===== src/rtl/cnn_window_reader.sv =====
// Read-side address sequencer: walks a KxK window with stride over an HxW
// raster-ordered feature-map buffer, one address per valid/ready transfer.
module cnn_window_reader #(
  parameter int width_p      = 8,
  parameter int height_p     = 8,
  parameter int kernel_p     = 3,
  parameter int stride_p     = 1,
  parameter int addr_width_p = 16
) (
  input  logic                        clk_i,
  input  logic                        reset_i,
  input  logic                        start_i,
  input  logic                        abort_i,
  input  logic                        ready_i,
  output logic                        valid_o,
  output logic [addr_width_p-1:0]     addr_o,
  output logic [$clog2(kernel_p):0]   kx_o,
  output logic [$clog2(kernel_p):0]   ky_o,
  output logic [$clog2(width_p):0]    ox_o,
  output logic [$clog2(height_p):0]   oy_o,
  output logic                        first_o,
  output logic                        last_o,
  output logic                        busy_o,
  output logic                        frame_done_o
);

  localparam int ow_lp = (width_p - kernel_p) / stride_p + 1;
  localparam int oh_lp = (height_p - kernel_p) / stride_p + 1;
  localparam int kw_lp = $clog2(kernel_p) + 1;
  localparam int xw_lp = $clog2(width_p) + 1;
  localparam int yw_lp = $clog2(height_p) + 1;
  localparam int aw_lp = addr_width_p;

  localparam logic [kw_lp-1:0] k_last_lp  = kw_lp'(kernel_p - 1);
  localparam logic [xw_lp-1:0] ox_last_lp = xw_lp'(ow_lp - 1);
  localparam logic [yw_lp-1:0] oy_last_lp = yw_lp'(oh_lp - 1);

  typedef enum logic [1:0] {IDLE, RUN, DONE} state_t;

  state_t             state_reg, state_next;
  logic [kw_lp-1:0]   kx_reg, kx_next, ky_reg, ky_next;
  logic [xw_lp-1:0]   ox_reg, ox_next;
  logic [yw_lp-1:0]   oy_reg, oy_next;

  logic kx_wrap, ky_wrap, ox_wrap, oy_wrap, frame_end;

  assign kx_wrap   = (kx_reg == k_last_lp);
  assign ky_wrap   = (ky_reg == k_last_lp);
  assign ox_wrap   = (ox_reg == ox_last_lp);
  assign oy_wrap   = (oy_reg == oy_last_lp);
  assign frame_end = kx_wrap && ky_wrap && ox_wrap && oy_wrap;

  always_ff @(posedge clk_i) begin
    if (!reset_i) begin
      state_reg <= IDLE;
      kx_reg    <= '0;
      ky_reg    <= '0;
      ox_reg    <= '0;
      oy_reg    <= '0;
    end else begin
      state_reg <= state_next;
      kx_reg    <= kx_next;
      ky_reg    <= ky_next;
      ox_reg    <= ox_next;
      oy_reg    <= oy_next;
    end
  end

  always_comb begin
    state_next = state_reg;
    kx_next    = kx_reg;
    ky_next    = ky_reg;
    ox_next    = ox_reg;
    oy_next    = oy_reg;
    case (state_reg)
      IDLE: begin
        if (start_i && !abort_i) state_next = RUN;
      end
      RUN: begin
        // Abort outranks a transfer, including the final one of the frame.
        if (abort_i || (ready_i && frame_end)) begin
          state_next = abort_i ? IDLE : DONE;
          kx_next    = '0;
          ky_next    = '0;
          ox_next    = '0;
          oy_next    = '0;
        end else if (ready_i) begin
          kx_next = kx_wrap ? '0 : kx_reg + kw_lp'(1);
          if (kx_wrap) begin
            ky_next = ky_wrap ? '0 : ky_reg + kw_lp'(1);
            if (ky_wrap) begin
              ox_next = ox_wrap ? '0 : ox_reg + xw_lp'(1);
              if (ox_wrap) oy_next = oy_reg + yw_lp'(1);
            end
          end
        end
      end
      DONE:    state_next = IDLE;
      default: state_next = IDLE;
    endcase
  end

  logic [aw_lp-1:0] row_w, col_w;

  always_comb begin
    row_w  = aw_lp'(oy_reg) * aw_lp'(stride_p) + aw_lp'(ky_reg);
    col_w  = aw_lp'(ox_reg) * aw_lp'(stride_p) + aw_lp'(kx_reg);
    addr_o = row_w * aw_lp'(width_p) + col_w;
  end

  assign valid_o      = (state_reg == RUN);
  assign busy_o       = (state_reg != IDLE);
  assign frame_done_o = (state_reg == DONE);
  assign first_o      = valid_o && (kx_reg == '0) && (ky_reg == '0);
  assign last_o       = valid_o && kx_wrap && ky_wrap;
  assign kx_o         = kx_reg;
  assign ky_o         = ky_reg;
  assign ox_o         = ox_reg;
  assign oy_o         = oy_reg;

endmodule


===== config.mk =====
export PLATFORM = asap7
export DESIGN_NAME = cnn_window_reader
export DESIGN_NICKNAME = d
export VERILOG_FILES = /design/src/rtl/cnn_window_reader.sv
export SDC_FILE = /design/constraint.sdc
export NUM_CORES = 1
export LEC_CHECK = 0
export CAP_MARGIN = 20
export CELL_PAD_IN_SITES_DETAIL_PLACEMENT = 2
export CELL_PAD_IN_SITES_GLOBAL_PLACEMENT = 2
export CORE_ASPECT_RATIO = 0.9
export CORE_UTILIZATION = 38
export CORNER = TC
export DETAILED_ROUTE_END_ITERATION = 10
export DONT_BUFFER_PORTS = 1
export GPL_TIMING_DRIVEN = 0
export PLACE_DENSITY = 0.8
export RECOVER_POWER = 25
export SLEW_MARGIN = 10
export SYNTH_ARGS = -nofsm -noshare
export SYNTH_HDL_FRONTEND = slang
export SYNTH_SLANG_ARGS = --single-unit

===== constraint.sdc =====
# times in ps, capacitances in fF
create_clock -name clk_i -period 415 [get_ports clk_i]
set_input_delay 41.5 -clock clk_i [delete_from_list [all_inputs] [get_ports clk_i]]
set_output_delay 41.5 -clock clk_i [all_outputs]
set_load 5 [all_outputs]

# After elaboration in Yosys (flattened, before gate mapping)
# Cells that the tools add are included.
word_totals:
  inputBits: 5
  register_bits: 16
  out_inout_bits: 35
  word_cells: 65
op_classes:
  n_reduce_logical: 24
  addsub: 7
  n_eq_ne: 8
  n_mux: 21
ops:
  columns: ["operator", "count"]
  rows:
  - ["two-way mux 4 bit", 10]
  - ["two-way mux 3 bit", 7]
  - ["adder 4 x 3 -> 5 bit", 2]
  - ["nonzero test 2 bit", 5]
  - ["adder 8 x 5 -> 9 bit", 1]
  - ["logical AND 1 bit", 9]
  - ["adder 4 x 1 -> 4 bit, second input constant", 2]
  - ["== test 4 x 3 -> 1 bit, second input constant", 2]
  - ["adder 3 x 1 -> 3 bit, second input constant", 2]
  - ["== test 3 x 2 -> 1 bit, second input constant", 2]
  - ["zero test 3 bit", 2]
  - ["two-way mux 2 bit", 3]
  - ["AND reduction 5 bit", 1]
  - ["case mux 2 bit (2 select lines)", 1]
  - ["AND reduction 2 bit", 2]
  - ["AND reduction 4 bit", 1]
  - ["AND reduction 3 bit", 1]
  - ["== test 2 x 1 -> 1 bit, second input constant", 1]
  - ["== test 2 bit, second input constant", 1]
  - ["zero test 2 bit", 1]
  - ["!= test 2 x 1 -> 1 bit, second input constant", 1]
  - ["!= test 2 bit, second input constant", 1]
  - ["zero test 1 bit", 1]
  - ["logical OR 1 bit", 1]

# Depth between registers and ports, before layout
# Gate-level depths: netlist of run 1.
depth:
  depth_word: 8
  ltp_mapped: 9

# Least setup slack after synthesis of run 1
# Ideal clock, no wire load.
synth_timing:
  path_kind: "flip-flop to output port"
  from: "register ox_reg[1], in the netlist ox_o[1]"
  to: "output addr_o[6]"
  t_arrival_ps: 338.1
  required_time_ps: 373.5
  stages_incl_launch_ff: 9
  path_slack_ps: 35.4
  path_cell_list: "DFFHQNx1 -> INVx1 -> FAx1 -> MAJx2 -> MAJx2 -> OR3x1 -> INVx1 -> FAx1 -> INVx1"
synth_between:
  elab_chain_len: 2
synth_rtl:
  columns: ["item", "line_no", "source"]
  rows:
  - ["from (decl)", "42", "logic [xw_lp-1:0] ox_reg, ox_next;"]
  - ["from (signal assigned)", "64", "ox_reg <= ox_next;"]
  - ["adder 4 x 3 -> 5 bit", "107", "col_w = aw_lp'(ox_reg) * aw_lp'(stride_p) + aw_lp'(kx_reg);"]
  - ["adder 8 x 5 -> 9 bit", "108", "addr_o = row_w * aw_lp'(width_p) + col_w;"]
  - ["to (decl)", "16", "output logic [addr_width_p-1:0] addr_o,"]
# Every way passes these cells.

# Worst setup path after layout of run 1
# Same ends and word-level chain as after synthesis.

==> results of run 1 <==
==> logic make-up (layout without fill, tap and decap cells) <==
| kind of cell | Yosys count | after routing |
|---|---|---|
| AND/OR/NAND/NOR | 50 | 50 |
| flip-flops | 16 | 16 |
| XOR/XNOR | 7 | 7 |
| buffers and inverters | 43 | 54 |
| adder cells (fa/ha/maj) | 7 | 7 |
| AO/OA/AOI/OAI | 28 | 28 |
| other | 1 | 8 |
==> layer usage <==
layer	share of wire, %	global-route usage [%]	routed length [um]
M2	40	14.6	168
M3	46	13.1	195
M4	9.0	3.29	38
M5	4.7	2.18	20
M6	0	0	0
M7	0	0	0
==> through the flow <==
step	power, W	setup WS, ps	utilization (%)	instances
final	0.0000834	10.8	46.0	216
after global routing	0.0000860	-5.08	46.0	216
after CTS	0.0000837	4.02	45.1	211
after detailed placement	0.0000629	9.41	43.7	205
after global placement	0.0000627	18.0	43.7	205
after floorplan	0.0000616	35.4	-	159
==> power groups by stage <==
| stage | clock (W) | combinational (W) | sequential, W |
|---|---|---|---|
| 2_1_floorplan | 0 | 0.0000135 | 0.0000481 |
| 5_1_grt | 0.0000241 | 0.0000158 | 0.0000461 |
| 6_report | 0.0000222 | 0.0000151 | 0.0000461 |
| 3_5_place_dp | 0 | 0.0000147 | 0.0000481 |
| 3_3_place_gp | 0 | 0.0000146 | 0.0000481 |
| 4_1_cts | 0.0000228 | 0.0000148 | 0.0000461 |
==> Yosys cell counts (all sizes together) <==
| library cell | number |
|---|---|
| AND4 | 8 |
| OA211 | 5 |
| OAI21 | 3 |
| AO32 | 1 |
| OR3 | 5 |
| OR5 | 2 |
| XNOR2 | 4 |
| INV | 26 |
| OA21 | 8 |
| AO21 | 5 |
| OR2 | 1 |
| AND5 | 2 |
| NOR3 | 1 |
| TIELO | 1 |
| FA | 5 |
| AND2 | 4 |
| BUF | 17 |
| NOR2 | 10 |
| DFFHQN | 16 |
| NAND2 | 7 |
| XOR2 | 3 |
| AND3 | 8 |
| MAJ | 2 |
| AOI21 | 5 |
| OR4 | 2 |
| AO31 | 1 |
==> path summary, 6_finish.rpt <==
kind	to	cells past startpoint	slack, ps	startpoint
setup reg to reg	oy_o[1]$_SDFFE_PN0P_	7	127	ky_o[0]$_SDFFE_PN0P_
hold reg to reg	oy_o[3]$_SDFFE_PN0P_	2	82	oy_o[3]$_SDFFE_PN0P_
hold / removal	state_reg[0]$_SDFFE_PN0P_	1	9	start_i
setup / recovery	addr_o[6]	8	11	ox_o[1]$_SDFFE_PN0P_
==> cell type report <==
type | instances | area (um2)
sequential | 16 | 4.68
clock buffer | 3 | 0.219
timing repair buffer | 8 | 0.700
multi-input combinational | 92 | 10.6
inverter | 26 | 1.28
tap | 46 | 1.34
tie | 8 | 0.350
fill | 308 | 24.1
buffer | 17 | 1.40
==> what timing repair did <==
item                       in CTS  in global routing
pin swaps                       2                  3
gates resized for setup         9                  0
setup endpoints to repair       2                  1
cloned                          0                  0
setup buffers                   3                  5
==> impl_metrics.ini, run 1 <==
[detailed_routing]
remaining_drc_errors = 0
routed_wl_um = 422
via_count = 1334
dr.pass1.iters = 2
ant_nets = 0
drt_iter0_markers = 21
avgViaCountPerCell = 6.18
wl_per_cell_um = 1.95

[timing]
fin_crit_ps = 404
final_hold_viol_count = 0
rsz0062_at_grt = true
hold_ws_ps = 8.77
fmax_ghz = 2.47
slew_headroom_pct = 70.6
setup_viol = 0
fin_tns_setup_ps = 0
tightest_slew_ps = 94.1
slew_viol_final = 0
period_share_pct = 97.4
worst_clock_skew_ps = 2.80

[power]
power_frac_seq_pct = 55.2
internal_power_w = 0.0000582
p_per_area_nw_per_um2 = 4060
total_leakage_power_nw = 20.7
pwr-share-clk_pct = 26.6
irDropWorstVdd_v = 0.00128
comb_power_share_pct = 18.1
switching_share_pct = 30.2
p_switching_w = 0.0000252

[logic_synthesis]
seq_area_frac_synth_pct = 26.1
synth_cell_types = 35
synth_fa_ha_area_share_pct = 7.18
synth_xor_xnor_area_share_pct = 6.29
ys_ff_latch = 16
yosysWarnings = 1
synth_area_um2 = 17.9
syn_inst = 152
synthSimpleGateAreaFrac_pct = 28.2
yosys.area.top_type_share_pct = 26.1
syn_area_per_cell_um2 = 0.118
synth_comb_area_leader = simple AND/OR/NAND/NOR gates
synthTopCellsByArea = DFFHQNx1, FAx1, BUFx2, INVx1, NOR2x1
synth_largest_area_cell = DFFHQNx1
synth-compound-area-share_pct = 17.5

[worst_setup_path]
slowest_stage = DFFHQNx2
path_class = flop to primary output
crit_chain = INVx4 -> FAx1 -> MAJx2 -> MAJx2 -> OR3x1 -> INVx2 -> FAx1 -> INVx1
startpoint_type = flop
path_delay_family = adder cells
crit_arrival_ps = 363
cp_num_buf_inv = 3
crit_required_ps = 374
critPathMaxFanout = 4
crit_path_end_kind = primary output
max_stage_delay_ps = 76

[global_route]
overflow = 0
grt_max_degree = 11
track_usage_pct = 6.82
grt_pass1_wl_um = 663
grt_pass1_vias = 1332

[place]
post_dp_cell_area_um2 = 19.5
portBuffers = 0
post-dp-hpwl_um = 334
gp_congestion = 0.488

[cts]
cts_root_buf = BUFx2
cts.clk_slew.worst_paths_ps = 29
cts-buffers-inserted = 3
htree_levels = 1
hold_buffers = 0
tritoncts = built
numClockSinks = 16
insertion_delay_ps = 44
cts.path.max_buffers = 2

[layout]
layout_commonest_cell = INVx1
syn2layout_area_growth_pct = 14.9
drive_above_1_share_pct = 39.4
fin_nets = 182
finish.instance_area_um2 = 20.5
layout_common_cells = INVx1, BUFx2, DFFHQNx1
diodes = 0

[floorplan]
core_area_um2 = 44.6
io_pins = 40
dieWidth_um = 9.23
die_height_um = 8.50
die-area_um2 = 78.4
rows = 23
start_util_pct = 40.0

[flow_run]
drv_cap = 0

[worst_hold_path]
hp-class = input port to flop

[status]
status = completed
No activity file was read; power rests on OpenSTA's default activity.
==> inputs of run 2 (changes only) <==
--- a/config.mk
+++ b/config.mk
@@ -5,16 +5,17 @@
 export SDC_FILE = /design/constraint.sdc
 export NUM_CORES = 1
 export LEC_CHECK = 0
+export ABC_CLOCK_PERIOD_IN_PS = 516
 export CAP_MARGIN = 20
 export CELL_PAD_IN_SITES_DETAIL_PLACEMENT = 2
 export CELL_PAD_IN_SITES_GLOBAL_PLACEMENT = 2
 export CORE_ASPECT_RATIO = 0.9
-export CORE_UTILIZATION = 38
+export CORE_UTILIZATION = 40
 export CORNER = TC
 export DETAILED_ROUTE_END_ITERATION = 10
 export DONT_BUFFER_PORTS = 1
 export GPL_TIMING_DRIVEN = 0
-export PLACE_DENSITY = 0.8
+export PLACE_DENSITY = 0.82
 export RECOVER_POWER = 25
 export SLEW_MARGIN = 10
 export SYNTH_ARGS = -nofsm -noshare
==> constraint.sdc (replaced) <==
# times in ps, capacitances in fF
create_clock -name clk_i -period 516 [get_ports clk_i]
set_input_delay 51.6 -clock clk_i [delete_from_list [all_inputs] [get_ports clk_i]]
set_output_delay 51.6 -clock clk_i [all_outputs]
set_load 5 [all_outputs]
==> impl_metrics.ini, run 2 (synthesized netlist as in run 1, its figures left out) <==
[status]
status = completed

[timing]
period_share_pct = 91.0
setup_viol = 0
tightest_slew_ps = 97.8
rsz0062_at_grt = false
slew_headroom_pct = 69.4
fin_tns_setup_ps = 0
fmax_ghz = 2.13
fin_crit_ps = 470
worst_clock_skew_ps = 3.36
slew_viol_final = 0
final_hold_viol_count = 0

[global_route]
grt_max_degree = 11
grt_pass1_wl_um = 633
track_usage_pct = 6.74
overflow = 0
grt_pass1_vias = 1317

[layout]
finish.utilization_pct = 45.5
finish.instance_area_um2 = 19.7
n_fill_cell = 318
layout_commonest_cell = INVx1
diodes = 0
layout_common_cells = INVx1, BUFx2, DFFHQNx1
drive_above_1_share_pct = 33.1
syn2layout_area_growth_pct = 10.1
fin_nets = 174

[place]
post_dp_cell_area_um2 = 19.5
gp_congestion = 0.497
post-dp-hpwl_um = 332
portBuffers = 0

[cts]
numClockSinks = 16
tritoncts = built
insertion_delay_ps = 45
cts_resized = 0
post-cts-setup-buffers = 0
cts.clk_slew.worst_paths_ps = 32
hold_buffers = 0
htree_levels = 1
cts-buffers-inserted = 3
cts.path.max_buffers = 2
cts_root_buf = BUFx2

[worst_setup_path]
startpoint_type = flop
crit_required_ps = 464
path_class = flop to primary output
crit_arrival_ps = 418
crit_path_end_kind = primary output
critPathMaxFanout = 6

[detailed_routing]
via_count = 1297
ant_nets = 0
wl_per_cell_um = 1.91
remaining_drc_errors = 0
drt_iter0_markers = 40
dr.pass1.iters = 3
routed_wl_um = 400
avgViaCountPerCell = 6.21

[power]
p_total_w = 0.0000710
irDropWorstVdd_v = 0.000993
p_per_area_nw_per_um2 = 3610
total_leakage_power_nw = 18.3

[floorplan]
core_area_um2 = 43.3
start_util_pct = 41.3
rows = 23
io_pins = 40
die_height_um = 8.34
dieWidth_um = 9.04
die-area_um2 = 75.4

[worst_hold_path]
hp-class = input port to flop

[flow_run]
drv_cap = 0
run 2: changes by cell type in the layout (fill, tap and decap cells not counted), sizes merged:
cell | previous run | this run
BUF | 28 | 21
run 2: critical path, cell delays in order, from the launching register on:
cell and delay [ps]:
DFFHQNx1 74, INVx1 51, FAx1 43, MAJx2 38
MAJx2 32, OR3x1 31, INVx1 19, FAx1 46
INVx1 36
run 2: stage by stage:
stage          hold WS [ps]  setup WS [ps]  instances
2_1_floorplan          70.7            126        159
3_3_place_gp           70.9            108        205
3_5_place_dp           71.1           97.6        205
4_1_cts                17.2           42.5        209
5_1_grt                14.7           24.6        209
6_report               17.4           46.2        209
run 2: per-layer routing:
layer | wire length [um] | global-route usage (%)
M2 | 146 | 13.3
M3 | 193 | 14.3
M4 | 42 | 3.37
M5 | 18 | 1.64
M6 | 0 | 0
M7 | 0 | 0
run 2: path summary, 6_finish.rpt:
path	start	to	slack [ps]	depth (start not counted)
worst min-delay path	start_i	state_reg[0]$_SDFFE_PN0P_	17	1
worst max-delay path	ox_o[1]$_SDFFE_PN0P_	addr_o[6]	46	8
worst max register to register	kx_o[1]$_SDFFE_PN0P_	oy_o[1]$_SDFFE_PN0P_	209	5
worst min register to register	oy_o[1]$_SDFFE_PN0P_	oy_o[1]$_SDFFE_PN0P_	78	2
run 2: power by group:
part	internal (W)	switching, W	total, W
Combinational	0.00000351	0.00000818	0.0000117
Clock	0.00000954	0.0000128	0.0000223
Sequential	0.0000368	0.000000177	0.0000370
run 2: layout make-up:
| cell class | instances | area, um2 | area share, % |
|---|---|---|---|
| Multi-Input combinational cell | 92 | 10.6 | 53.7 |
| Sequential cell | 16 | 4.67 | 23.7 |
| Tap cell | 46 | 1.34 | 6.82 |
| Buffer | 17 | 1.27 | 6.45 |
| Inverter | 26 | 1.15 | 5.86 |
| Tie cell | 8 | 0.350 | 1.78 |
| Clock buffer | 4 | 0.335 | 1.70 |
==> inputs of run 3 (changes only) <==
--- a/config.mk
+++ b/config.mk
@@ -5,17 +5,18 @@
 export SDC_FILE = /design/constraint.sdc
 export NUM_CORES = 1
 export LEC_CHECK = 0
+export ABC_AREA = 1
 export ABC_CLOCK_PERIOD_IN_PS = 516
 export CAP_MARGIN = 20
 export CELL_PAD_IN_SITES_DETAIL_PLACEMENT = 2
 export CELL_PAD_IN_SITES_GLOBAL_PLACEMENT = 2
 export CORE_ASPECT_RATIO = 0.9
-export CORE_UTILIZATION = 40
+export CORE_UTILIZATION = 41
 export CORNER = TC
 export DETAILED_ROUTE_END_ITERATION = 10
 export DONT_BUFFER_PORTS = 1
 export GPL_TIMING_DRIVEN = 0
-export PLACE_DENSITY = 0.82
+export PLACE_DENSITY = 0.84
 export RECOVER_POWER = 25
 export SLEW_MARGIN = 10
 export SYNTH_ARGS = -nofsm -noshare
==> impl_metrics.ini, run 3 <==
[status]
status = completed

[layout]
layout_common_cells = INVx1, NOR2x1, NAND2x1, DFFHQNx1, XOR2x2
diodes = 0
drive_above_1_share_pct = 26.2
layout_commonest_cell = INVx1
fin_nets = 183
syn2layout_area_growth_pct = 9.50
n_fill_cell = 313
finish.utilization_pct = 47.1

[worst_setup_path]
cp_num_buf_inv = 4
worst_path_most_repeated_cell = INVx1
slowest_stage = DFFHQNx1
critPathMaxFanout = 5
crit_path_end_kind = primary output
path_class = flop to primary output
path_delay_family = buffers and inverters
crit_required_ps = 464
startpoint_type = flop
crit_chain = INVx1 -> FAx1 -> INVx1 -> FAx1 -> INVx1 -> AND2x2 -> FAx1 -> INVx1
max_stage_delay_ps = 77
crit_arrival_ps = 394

[logic_synthesis]
synth_cell_types = 27
syn_inst = 161
yosysWarnings = 1
ys_ff_latch = 16
synthTopCellsByArea = DFFHQNx1, XOR2x2, NOR2x1, NAND2x1, INVx1
syn_area_per_cell_um2 = 0.118
yosys.area.top_type_share_pct = 24.5
synth_ff_type = DFFHQNx1
yosysMostFrequentCell = INVx1
synth_largest_area_cell = DFFHQNx1
seq_area_frac_synth_pct = 24.5
synth_common_cells = INVx1, NOR2x1, DFFHQNx1, NAND2x1, XOR2x2
synth_area_um2 = 19.0
async_flop_share_pct = 0

[detailed_routing]
m4_length_um = 30
wl_m2_um = 150
via_count = 1205
wl_per_cell_um = 1.73
remaining_drc_errors = 0
routed_wl_um = 377
dr.pass1.iters = 3
m3WireLength_um = 174
ant_nets = 0
drt_iter0_markers = 31
avgViaCountPerCell = 5.53

[timing]
fin_crit_ps = 446
worst_clock_skew_ps = 3.82
fmax_ghz = 2.24
fin_tns_setup_ps = 0
rsz0062_at_grt = false
slew_viol_final = 0
final_hold_viol_count = 0
hold_ws_ps = 11.9
tightest_slew_ps = 115
slew_headroom_pct = 64.1
period_share_pct = 86.4
setup_viol = 0

[cts]
cts.path.max_buffers = 2
tritoncts = built
cts.clk_slew.worst_paths_ps = 31
insertion_delay_ps = 46
numClockSinks = 16
htree_levels = 1
hold_buffers = 0
cts_resized = 0
post-cts-setup-buffers = 0
cts-buffers-inserted = 3
cts_root_buf = BUFx2

[power]
total_leakage_power_nw = 18.4
irDropWorstVdd_v = 0.00129
p_total_w = 0.0000737
p_per_area_nw_per_um2 = 3540

[floorplan]
die_height_um = 8.46
core_area_um2 = 44.3
die-area_um2 = 77.7
rows = 23
start_util_pct = 43.0
dieWidth_um = 9.18
io_pins = 40

[place]
portBuffers = 0
gp_congestion = 0.475
post-dp-hpwl_um = 321

[global_route]
grt_pass1_wl_um = 621
grt_pass1_vias = 1322
grt_max_degree = 11
overflow = 0
track_usage_pct = 6.40

[worst_hold_path]
hp-class = input port to flop

[flow_run]
drv_cap = 0
run 3: cell count changes after synthesis, moves of 5 or more:
| cell | delta |
|---|---|
| AND4x1 | -5 |
| INVx1 | +7 |
| NAND2x1 | +9 |
| NOR2x1 | +9 |
| OA21x2 | -7 |
| XOR2x2 | +11 |
run 3: metal layers:
layer	global-route usage, %	part of all wire (%)	vias to the layer above
M7	0	0	-
M4	2.80	8.0	24
M2	12.9	40	641
M1	-	-	482
M5	2.83	5.3	0
M6	0	0	0
M3	12.7	46	58
run 3: path summary, 6_finish.rpt:
kind                              from  slack [ps]  cells after the start                        end
setup / recovery  ky_o[1]$_SDFFE_PN0P_          70                      8                  addr_o[6]
hold / removal                 abort_i          12                      2  state_reg[0]$_SDFFE_PN0P_
setup reg to reg  kx_o[2]$_SDFFE_PN0P_         243                      7       ky_o[2]$_SDFFE_PN0P_
hold reg to reg   ox_o[1]$_SDFFE_PN0P_          81                      2       ox_o[1]$_SDFFE_PN0P_
run 3: stage by stage:
stage	worst slack, ps	instances	instance area (um2)
finish	69.9	218	20.8
global route	49.5	218	20.8
CTS	64.8	218	21.0
global placement	129	214	20.7
detailed placement	122	214	20.7
floorplan	148	168	19.3
run 3: layout make-up:
| type | count | area [um2] | share of cell area [%] |
|---|---|---|---|
| Tap cell | 46 | 1.34 | 6.44 |
| Clock buffer | 4 | 0.335 | 1.61 |
| Tie cell | 8 | 0.350 | 1.68 |
| Multi-Input combinational cell | 99 | 11.8 | 56.5 |
| Inverter | 33 | 1.47 | 7.07 |
| Sequential cell | 16 | 4.67 | 22.4 |
| Buffer | 12 | 0.904 | 4.34 |
run 3: where the power goes:
| part | total, W | internal (W) | switching [W] |
|---|---|---|---|
| clock | 0.0000225 | 0.00000954 | 0.0000130 |
| combinational | 0.0000136 | 0.00000379 | 0.00000984 |
| sequential | 0.0000375 | 0.0000371 | 0.000000388 |
| total | 0.0000737 | 0.0000504 | 0.0000232 |
run 3: kinds of logic after synthesis:
logic type,count (synthesis),synth area share [%]
AOI/OAI and AO/OA,17,10.0
xor gates and xnor gates,14,11.8
adders and majority gates,6,6.05
buffers and inverters,45,13.1
DFF,16,24.5
other,1,0.230
and+or+nand+nor,62,34.3
